--- src/rtl/nas_vid_pkg.sv ---
// Shared definitions for the NAS video capture block: FSM states, default
// raster timing and the missing-hsync timeout.
package nas_vid_pkg;

  typedef enum logic [2:0] {
    IDLE,
    VBACK,
    HBACK,
    ACTIVE,
    HTAIL
  } state_e;

  localparam int HS_MIN_DEF  = 16;
  localparam int VS_MIN_DEF  = 256;
  localparam int H_START_DEF = 160;
  localparam int H_PIX_DEF   = 384;
  localparam int V_START_DEF = 20;
  localparam int V_LINES_DEF = 224;

  localparam int TIMEOUT_CYCLES = 2048;
  localparam int WIDTH_W        = 10;
  localparam int CYC_W          = 12;

endpackage

--- src/rtl/nas_vid_syncdet.sv ---
// Synchronises composite sync and video, measures each sync-low interval and
// classifies it on the rising edge into one-cycle hsync/vsync/glitch strobes.
module nas_vid_syncdet
  import nas_vid_pkg::*;
#(
  parameter int HS_MIN = HS_MIN_DEF,
  parameter int VS_MIN = VS_MIN_DEF
) (
  input  logic clk,
  input  logic reset_n,
  input  logic vid_sync,
  input  logic vid_data,
  output logic data_s,
  output logic hsync,
  output logic vsync,
  output logic glitch
);

  localparam logic [WIDTH_W-1:0] W_MAX = '1;
  localparam logic [WIDTH_W-1:0] HS_W  = WIDTH_W'(HS_MIN);
  localparam logic [WIDTH_W-1:0] VS_W  = WIDTH_W'(VS_MIN);

  logic sync_m_q, sync_s_q, data_m_q, data_s_q;
  logic [WIDTH_W-1:0] width_q, width_d;
  logic rise, is_vs;

  always_ff @(posedge clk or negedge reset_n) begin
    if (!reset_n) begin
      sync_m_q <= 1'b1;
      sync_s_q <= 1'b1;
      data_m_q <= 1'b1;
      data_s_q <= 1'b1;
      width_q  <= '0;
    end else begin
      sync_m_q <= vid_sync;
      sync_s_q <= sync_m_q;
      data_m_q <= vid_data;
      data_s_q <= data_m_q;
      width_q  <= width_d;
    end
  end

  // width_q holds the full low length on the first synchronised-high cycle
  always_comb begin
    width_d = '0;
    if (!sync_s_q) width_d = (width_q == W_MAX) ? W_MAX : width_q + 1'b1;
  end

  assign rise   = sync_s_q && (width_q != '0);
  assign is_vs  = (width_q >= VS_W) || (width_q == W_MAX);
  assign glitch = rise && (width_q < HS_W) && !is_vs;
  assign vsync  = rise && is_vs;
  assign hsync  = rise && (width_q >= HS_W) && !is_vs;
  assign data_s = data_s_q;

endmodule

--- src/rtl/nas_vid_capture.sv ---
// Composite-sync video capture: locks to vsync/hsync, samples an 8MHz pixel
// window per line and reports pixels, line/frame strobes and sticky errors.
module nas_vid_capture
  import nas_vid_pkg::*;
#(
  parameter int HS_MIN  = HS_MIN_DEF,
  parameter int VS_MIN  = VS_MIN_DEF,
  parameter int H_START = H_START_DEF,
  parameter int H_PIX   = H_PIX_DEF,
  parameter int V_START = V_START_DEF,
  parameter int V_LINES = V_LINES_DEF
) (
  input  logic        clk,
  input  logic        reset_n,
  input  logic        vid_sync,
  input  logic        vid_data,
  output logic        pix_valid,
  output logic        pix_data,
  output logic [8:0]  pix_x,
  output logic [7:0]  pix_y,
  output logic        line_end,
  output logic        frame_end,
  output logic [15:0] frame_cnt,
  output logic [1:0]  err_sticky
);

  localparam logic [CYC_W-1:0] HSTART_LAST  = CYC_W'(H_START - 1);
  localparam logic [CYC_W-1:0] TIMEOUT_LAST = CYC_W'(TIMEOUT_CYCLES - 1);
  localparam logic [8:0]       HPIX_LAST    = 9'(H_PIX - 1);
  localparam logic [7:0]       VSTART_LAST  = 8'(V_START - 1);
  localparam logic [8:0]       VLINES_W     = 9'(V_LINES);

  logic data_s, hsync, vsync, glitch;

  nas_vid_syncdet #(.HS_MIN(HS_MIN), .VS_MIN(VS_MIN)) u_syncdet (
    .clk     (clk),
    .reset_n (reset_n),
    .vid_sync(vid_sync),
    .vid_data(vid_data),
    .data_s  (data_s),
    .hsync   (hsync),
    .vsync   (vsync),
    .glitch  (glitch)
  );

  state_e            state_q, state_d;
  logic [CYC_W-1:0]  cyc_q, cyc_d;
  logic [7:0]        hs_cnt_q, hs_cnt_d, line_q, line_d;
  logic [8:0]        px_q, px_d, line_inc;
  logic              phase_q, phase_d;
  logic              pix_valid_q, pix_valid_d, pix_data_q, pix_data_d;
  logic [8:0]        pix_x_q, pix_x_d;
  logic [7:0]        pix_y_q, pix_y_d;
  logic              line_end_q, line_end_d, frame_end_q, frame_end_d;
  logic [15:0]       frame_cnt_q, frame_cnt_d;
  logic [1:0]        err_q, err_d;

  assign line_inc = {1'b0, line_q} + 9'd1;

  always_ff @(posedge clk or negedge reset_n) begin
    if (!reset_n) begin
      state_q     <= IDLE;
      cyc_q       <= '0;
      hs_cnt_q    <= '0;
      line_q      <= '0;
      px_q        <= '0;
      phase_q     <= 1'b0;
      pix_valid_q <= 1'b0;
      pix_data_q  <= 1'b0;
      pix_x_q     <= '0;
      pix_y_q     <= '0;
      line_end_q  <= 1'b0;
      frame_end_q <= 1'b0;
      frame_cnt_q <= '0;
      err_q       <= '0;
    end else begin
      state_q     <= state_d;
      cyc_q       <= cyc_d;
      hs_cnt_q    <= hs_cnt_d;
      line_q      <= line_d;
      px_q        <= px_d;
      phase_q     <= phase_d;
      pix_valid_q <= pix_valid_d;
      pix_data_q  <= pix_data_d;
      pix_x_q     <= pix_x_d;
      pix_y_q     <= pix_y_d;
      line_end_q  <= line_end_d;
      frame_end_q <= frame_end_d;
      frame_cnt_q <= frame_cnt_d;
      err_q       <= err_d;
    end
  end

  // HBACK starts counting at 1 because the hsync strobe itself is already
  // one cycle after the synchronised rising edge.
  always_comb begin
    state_d     = state_q;
    cyc_d       = cyc_q + 1'b1;
    hs_cnt_d    = hs_cnt_q;
    line_d      = line_q;
    px_d        = px_q;
    phase_d     = phase_q;
    pix_valid_d = 1'b0;
    pix_data_d  = pix_data_q;
    pix_x_d     = pix_x_q;
    pix_y_d     = pix_y_q;
    line_end_d  = 1'b0;
    frame_end_d = 1'b0;
    frame_cnt_d = frame_cnt_q;
    err_d       = err_q;
    if (glitch) err_d[1] = 1'b1;

    if (vsync) begin
      state_d  = VBACK;
      hs_cnt_d = '0;
      cyc_d    = '0;
    end else begin
      case (state_q)
        VBACK: begin
          if (hsync) begin
            cyc_d = '0;
            if (hs_cnt_q == VSTART_LAST) begin
              state_d = HBACK;
              line_d  = '0;
              cyc_d   = CYC_W'(1);
            end else begin
              hs_cnt_d = hs_cnt_q + 8'd1;
            end
          end else if (cyc_q == TIMEOUT_LAST) begin
            err_d[0] = 1'b1;
            state_d  = IDLE;
          end
        end
        HBACK: begin
          if (cyc_q == HSTART_LAST) begin
            state_d = ACTIVE;
            px_d    = '0;
            phase_d = 1'b0;
          end
        end
        ACTIVE: begin
          if (hsync) begin
            line_end_d = 1'b1;
            line_d     = line_q + 8'd1;
            state_d    = HBACK;
            cyc_d      = CYC_W'(1);
          end else begin
            phase_d = ~phase_q;
            if (!phase_q) begin
              pix_valid_d = 1'b1;
              pix_data_d  = data_s;
              pix_x_d     = px_q;
              pix_y_d     = line_q;
              px_d        = px_q + 9'd1;
              if (px_q == HPIX_LAST) begin
                line_end_d = 1'b1;
                state_d    = HTAIL;
                cyc_d      = '0;
              end
            end
          end
        end
        HTAIL: begin
          if (hsync) begin
            if (line_inc == VLINES_W) begin
              frame_end_d = 1'b1;
              frame_cnt_d = frame_cnt_q + 16'd1;
              state_d     = IDLE;
            end else begin
              line_d  = line_q + 8'd1;
              state_d = HBACK;
              cyc_d   = CYC_W'(1);
            end
          end else if (cyc_q == TIMEOUT_LAST) begin
            err_d[0] = 1'b1;
            state_d  = IDLE;
          end
        end
        default: ;
      endcase
    end
  end

  assign pix_valid  = pix_valid_q;
  assign pix_data   = pix_data_q;
  assign pix_x      = pix_x_q;
  assign pix_y      = pix_y_q;
  assign line_end   = line_end_q;
  assign frame_end  = frame_end_q;
  assign frame_cnt  = frame_cnt_q;
  assign err_sticky = err_q;

endmodule

--- config.mk ---
export PLATFORM = asap7
export DESIGN_NAME = nas_vid_capture
export DESIGN_NICKNAME = d
export VERILOG_FILES = /design/src/rtl/nas_vid_pkg.sv /design/src/rtl/nas_vid_syncdet.sv /design/src/rtl/nas_vid_capture.sv
export SDC_FILE = /design/constraint.sdc
export NUM_CORES = 1
export LEC_CHECK = 0
export BUFFER_PORTS_ARGS = -buffer_cell BUFx2_ASAP7_75t_R
export CAP_MARGIN = 20
export CORE_AREA = 1 1 13.1 13.3
export CORNER = BC
export DETAILED_ROUTE_END_ITERATION = 8
export DIE_AREA = 0 0 14.1 14.3
export PLACE_DENSITY_LB_ADDON = 0.1
export SYNTH_ARGS = -nofsm -noshare
export SYNTH_HDL_FRONTEND = slang
export SYNTH_SLANG_ARGS = --single-unit
--- constraint.sdc ---
# times in ps, capacitances in fF
create_clock -name clk -period 400 [get_ports clk]
set_input_delay 20 -clock clk [delete_from_list [all_inputs] [get_ports clk]]
set_output_delay 20 -clock clk [all_outputs]
set_load 0.5 [all_outputs]
==> metrics.csv, run 1 <==
stage;metric;value;unit
status;status;finished, final reports clean;
grt;global-route wire length before repair;1.92;mm
clocking;CTS Buf Count;9;
setup_path;CP max stage delay;67;ps
sta;setup TNS;0;ps
sta;Max Slew Vio Count;0;
cells_and_area;share of cells above drive strength 1;0.287;
setup_path;reg-to-reg startpoint;line_q[0]$_DFFE_PN0P_;
die;Die Wd;14.1;um
route;drt pass-1 iters;4;
route;Post-DRT Antenna Nets;0;
route;M2 WL;460;um
die;die height;14.3;um
pwr;pwr dens;5430;mW/mm^2
clocking;# Post-CTS Setup Buffers;0;
clocking;CTS tree;done;
sta;minimum clock period;298;ps
sta;Final Hold Fails;0;
sta;slew margin rel.;0.358;
grt;total gr overflow;0;
synth;area leader, netlist;DFFASRHQNx1;
die;Rows;45;
grt;pin count of the biggest net entering global routing;58;
route;1st-iter DRT viols;107;
sta;period utilisation layout;0.745;
setup_path;crit path cell chain;OR5x1, OR4x2, OR3x2, OR5x1, OR5x1, XNOR2x1;
sta;RSZ-0062 raised after global routing;false;
sta;final setup fails;0;
cells_and_area;ant diodes;0;
setup_path;cell repeated most along the worst path;OR5x1;
min_path;Hold Startpoint;vid_sync;
cells_and_area;most frequent cells in the layout;94 x DFFASRHQNx1, 94 x TIEHIx1, 69 x INVx1;
pwr;Worst IR Drop VDD;1.69;mV
grt;vias in the first global route;4233;
setup_path;Top delay family on crit path;simple AND/OR/NAND/NOR gates;
sta;worst slew pin tran;206;ps
cells_and_area;final net count;606;
synth;Mapped Area;70.0;um^2
setup_path;CP bufs+invs;0;
sta;max frequency;3.35;GHz
route;M4 WL post-DR;81;um
min_path;hold path depth;4;
synth;Synth Warn #;1;
setup_path;worst r2r dst;frame_cnt[15]$_DFFE_PN0P_;
min_path;Worst Hold End;u_syncdet.sync_m_q$_DFF_PN1_;
clocking;clk buf depth;2;
synth;register area share after synthesis;0.509;
route;DR vias/cell;6.37;
route;DR vias;4434;
pwr;Pwr Total;0.440;mW
synth;top cell type's share of synthesized area;0.509;
setup_path;CP Data Arrival Time;333;ps
die;IO Pins;43;
cells_and_area;P&R area growth vs syn;15.6;%
clocking;Clock transition at path regs;19;ps
job;Max Cap Viol;0;
grt;gr usage total;0.0725;
synth;Cell variety after synth;36;
synth;Most used DFF post-synth;DFFASRHQNx1;
die;core area;146;um^2
die;Starting Density;0.479;
place;routability cong.;0.584;
die;Die ar.;202;um^2
route;DRT Wirelength;1.13;mm
setup_path;reg2reg setup slack;102;ps
synth;asr flop ratio synth;1.00;
clocking;CTS Root Cell;BUFx4;
clocking;Sink Count;94;
synth;gate count of the mapped netlist;463;
sta;clk_skew;2.79;ps
route;DR WL M3;554;um
setup_path;crit start category;flop;
setup_path;Req. time, crit path;435;ps
min_path;Hold Path Class;in2reg;
clocking;Clock Latency Late Sink;48;ps
setup_path;worst r2r path cells;6;
synth;top post-synthesis cells by area;DFFASRHQNx1 51%, NAND2x1 5.4%, OA21x2 5.2%;
setup_path;Setup Crit Path Kind;reg2reg;
synth;synthesized flop and latch total;94;
route;DR DRC count;0;
clocking;H-tree Lvls;3;
place;port bufs;42;
synth;post-synthesis average cell area;0.151;um^2
setup_path;Max Fanout on Critical Path;9;
setup_path;Crit-path slowest cell;DFFASRHQNx1;
pwr;Pleak;40.6;nW
route;Avg WL per Cell;1.62;um
cells_and_area;Post-Route Utilization;0.553;
setup_path;Worst setup EP type;flop;
place;hpwl dp;813;um
## kinds of logic (layout without fill, tap and decap cells)
group | Yosys count | count (layout) | synth area share
simple gates | 162 | 162 | 0.217
buf+inv | 85 | 135 | 0.0610
xor+xnor | 27 | 27 | 0.0623
compound gates | 94 | 94 | 0.151
flops | 94 | 94 | 0.509
other cells | 1 | 94 | 0.000625
## sequential cells by signal, indices dropped and copies added, names as in the netlist, 8 cells and up
name               flops
line_q                 8
frame_cnt             16
pix_x                  9
hs_cnt_q               8
pix_y                  8
px_q                   9
u_syncdet.width_q     10
cyc_q                 12
## cell type report
type | count | area, um^2
Clock buffer | 15 | 1.72
Fill cell | 781 | 65.4
Inverter | 69 | 3.02
Multi-Input combinational cell | 283 | 30.1
Sequential cell | 94 | 35.6
Tap cell | 90 | 2.62
Tie cell | 94 | 4.11
Timing Repair Buffer | 51 | 3.76
## cells in the mapped netlist, types with 11 or more instances
master / count
AND3x1: 24
AO21x1: 13
OA21x2: 36
BUFx2: 14
INVx1: 69
OAI21x1: 16
AND2x2: 21
DFFASRHQNx1: 94
XNOR2x2: 17
OR2x2: 11
OR3x1: 21
NAND2x1: 43
## layer usage
layer / GRT usage / share of wire
M2: 0.167 / 0.41
M3: 0.142 / 0.49
M4: 0.0222 / 0.072
M5: 0.0249 / 0.028
M6: 0 / 0
M7: 0 / 0
## worst max-delay path by stage
| stage | cells after the start | from | endpoint | slack [ps] |
|---|---|---|---|---|
| 4_1_cts | 6 | line_q[0]$_DFFE_PN0P_ | frame_cnt[15]$_DFFE_PN0P_ | 103 |
| 3_3_place_gp | 6 | line_q[0]$_DFFE_PN0P_ | frame_cnt[15]$_DFFE_PN0P_ | 110 |
| 5_1_grt | 8 | u_syncdet.sync_s_q$_DFF_PN1_ | pix_x[1]$_DFFE_PN0P_ | 95 |
| 3_5_place_dp | 6 | line_q[0]$_DFFE_PN0P_ | frame_cnt[15]$_DFFE_PN0P_ | 106 |
| 6_report | 6 | line_q[0]$_DFFE_PN0P_ | frame_cnt[15]$_DFFE_PN0P_ | 102 |
| 2_1_floorplan | 7 | line_q[0]$_DFFE_PN0P_ | frame_cnt[15]$_DFFE_PN0P_ | 125 |
## what timing repair did
| item | in CTS | in global routing |
|---|---|---|
| hold buffers | 6 | 0 |
| resized for setup | 0 | 0 |
| endpoints found under the hold margin | 2 | 0 |
## tightest hold or removal path, stage by stage
cell   delay, ps
BUFx2         10
BUFx2         12
BUFx2         12
BUFx2         12
## power breakdown
group	total, mW	leakage, nW	switching [mW]	internal, mW
clock	0.213	1.35	0.111	0.102
combinational	0.0224	29.7	0.0172	0.00523
sequential	0.204	9.57	0.00250	0.202
## through the flow
| stage | area (um^2) | hold slack [ps] | cells | worst slack (ps) |
|---|---|---|---|---|
| floorplan | 74.1 | -5.79 | 556 | 125 |
| global placement | 78.8 | 21.2 | 675 | 110 |
| detailed placement | 78.8 | 21.4 | 675 | 106 |
| CTS | 80.9 | 3.21 | 696 | 103 |
| global route | 80.9 | 1.79 | 696 | 95.3 |
| finish | 80.9 | 4.45 | 696 | 102 |
(Power assumes the default switching activity.)
==> inputs of run 2 (changes only) <==
clock period = 285 ps   (was 400 ps; I/O delays follow)
==> metrics.csv, run 2 (same netlist as run 1, synthesis figures left out) <==
stage;metric;value;unit;change
cells_and_area;final net count;625;;+3.1%
setup_path;Max Fanout on Critical Path;5;;-4
route;DR vias/cell;6.30;;-1.1%
route;DR WL M3;587;um;+6.0%
clocking;# Post-CTS Setup Buffers;0;;unchanged
cells_and_area;max FFs per register;16;;unchanged
cells_and_area;ant diodes;0;;unchanged
route;DR vias;4513;;+1.8%
die;Die ar.;202;um^2;unchanged
grt;pin count of the biggest net entering global routing;38;;-34%
route;DRT Wirelength;1.15;mm;+2.1%
clocking;Clock transition at path regs;20;ps;about the same
job;Max Cap Viol;0;;unchanged
grt;global-route wire length before repair;1.97;mm;+2.6%
sta;worst slew pin tran;136;ps;-69.6 ps
cells_and_area;Design Area, Final;82.8;um^2;+2.3%
sta;max frequency;3.81;GHz;+14%
min_path;Hold Path Class;in2async;;
sta;clk_skew;3.87;ps;+1.08 ps
route;M4 WL post-DR;69;um;-15%
route;Post-DRT Antenna Nets;0;;unchanged
grt;vias in the first global route;4324;;+2.1%
clocking;CTS Root Cell;BUFx4;;
die;IO Pins;43;;unchanged
place;routability cong.;0.543;;-7.1%
clocking;Sink Count;94;;unchanged
place;placed inst area;80.2;um^2;+1.8%
setup_path;Setup Crit Path Kind;reg2reg;;
grt;gr usage total;0.0739;;+0.00140
clocking;CTS Buf Count;9;;unchanged
cells_and_area;FF+latch area;35.6;um^2;unchanged
clocking;CTS tree;done;;
pwr;Worst IR Drop VDD;2.97;mV;+76%
die;Rows;45;;unchanged
pwr;pwr dens;7670;mW/mm^2;+41%
clocking;Clock Latency Late Sink;49;ps;about the same
route;drt pass-1 iters;3;;-1
status;status;finished, final reports clean;;
route;1st-iter DRT viols;76;;-29%
cells_and_area;filler cell count;776;;-0.64%
cells_and_area;P&R area growth vs syn;18.3;%;
die;Die Wd;14.1;um;unchanged
sta;final setup fails;0;;unchanged
clocking;H-tree Lvls;3;;unchanged
sta;Max Slew Vio Count;0;;unchanged
setup_path;CP Data Arrival Time;300;ps;-33 ps
sta;slew margin rel.;0.575;;+0.217
setup_path;crit start category;flop;;
route;DR DRC count;0;;unchanged
sta;setup TNS;0;ps;unchanged
die;Starting Density;0.479;;unchanged
die;core area;146;um^2;unchanged
place;port bufs;42;;unchanged
setup_path;worst r2r path cells;6;;unchanged
grt;total gr overflow;0;;unchanged
die;die height;14.3;um;unchanged
sta;RSZ-0062 raised after global routing;false;;
route;Avg WL per Cell;1.61;um;-0.73%
cells_and_area;Post-Route Utilization;0.566;;+0.0130
sta;period utilisation layout;0.920;;+0.175
sta;Final Hold Fails;0;;unchanged
pwr;Pleak;43.2;nW;+6.4%
cells_and_area;share of cells above drive strength 1;0.310;;+0.0228
place;hpwl dp;828;um;+1.9%
clocking;post_cts resized;0;;unchanged
sta;minimum clock period;262;ps;-35.9 ps
cells_and_area;most frequent cells in the layout;94 x DFFASRHQNx1, 94 x TIEHIx1, 69 x INVx1;;
route;M2 WL;458;um;-0.43%
clocking;clk buf depth;2;;unchanged
setup_path;Req. time, crit path;323;ps;-112 ps
setup_path;Worst setup EP type;flop;;
cells_and_area;area of the multi-input gates;30.1;um^2;unchanged
==> run 2: changes by cell type in the layout (fill, tap and decap cells not counted) <==
cell and change:
BUFx6f +3, BUFx3 +11, BUFx2 +4, BUFx12 +1, INVx3 +2, BUFx8 -1
==> run 2: final timing paths <==
check | from | to | slack [ps]
min in group clk | vid_sync | u_syncdet.sync_m_q$_DFF_PN1_ | 10
max reg2reg | line_q[2]$_DFFE_PN0P_ | frame_cnt[15]$_DFFE_PN0P_ | 23
min | reset_n | line_q[5]$_DFFE_PN0P_ | 7
max in group asynchronous | reset_n | cyc_q[9]$_DFF_PN0_ | 212
max | line_q[2]$_DFFE_PN0P_ | frame_cnt[15]$_DFFE_PN0P_ | 23
min reg2reg | u_syncdet.data_m_q$_DFF_PN1_ | u_syncdet.data_s$_DFF_PN1_ | 31
==> run 2: area by class of cell <==
type / count / share of cell area
clock inverter: 2 / 0.00176
tap: 90 / 0.0317
multi-input combinational: 283 / 0.363
sequential: 94 / 0.430
clock buffer: 14 / 0.0206
tie: 94 / 0.0496
timing repair buffer: 70 / 0.0667
inverter: 69 / 0.0364
==> run 2: metal layers <==
| layer | share of wire | track usage | vias to the layer above |
|---|---|---|---|
| M1 | - | - | 1754 |
| M2 | 0.40 | 0.169 | 2555 |
| M3 | 0.51 | 0.147 | 168 |
| M4 | 0.060 | 0.0176 | 36 |
| M5 | 0.032 | 0.0281 | 0 |
| M6 | 0 | 0 | 0 |
| M7 | 0 | 0 | - |
==> run 2: metrics by stage <==
| step | cells | hold WS [ps] | setup slack (ps) | total power [mW] |
|---|---|---|---|---|
| after global routing | 716 | 7.75 | 15.9 | 0.656 |
| final | 716 | 7.33 | 22.8 | 0.635 |
| after global placement | 689 | 15.5 | 26.5 | 0.326 |
| after floorplan | 556 | -11.5 | 9.80 | 0.313 |
| after CTS | 716 | 7.75 | 22.5 | 0.641 |
| after detailed placement | 689 | 15.4 | 24.0 | 0.326 |
==> run 2: timing repair <==
action,4_1_cts,5_1_grt
hold buffers,11,0
endpoints found under the hold margin,33,0
setup endpoints to repair,0,0
==> run 2: worst max-delay path, cell delays in order (launching register included) <==
cell and delay (ps):
DFFASRHQNx1 52, OR5x1 36, OR4x2 38, OR3x2 32, OR5x1 43, OR5x1 39
XNOR2x1 10
==> run 2: power by group <==
| part | switching, mW | internal, mW |
|---|---|---|
| registers | 0.00268 | 0.282 |
| clock network | 0.164 | 0.151 |
| logic | 0.0255 | 0.00938 |
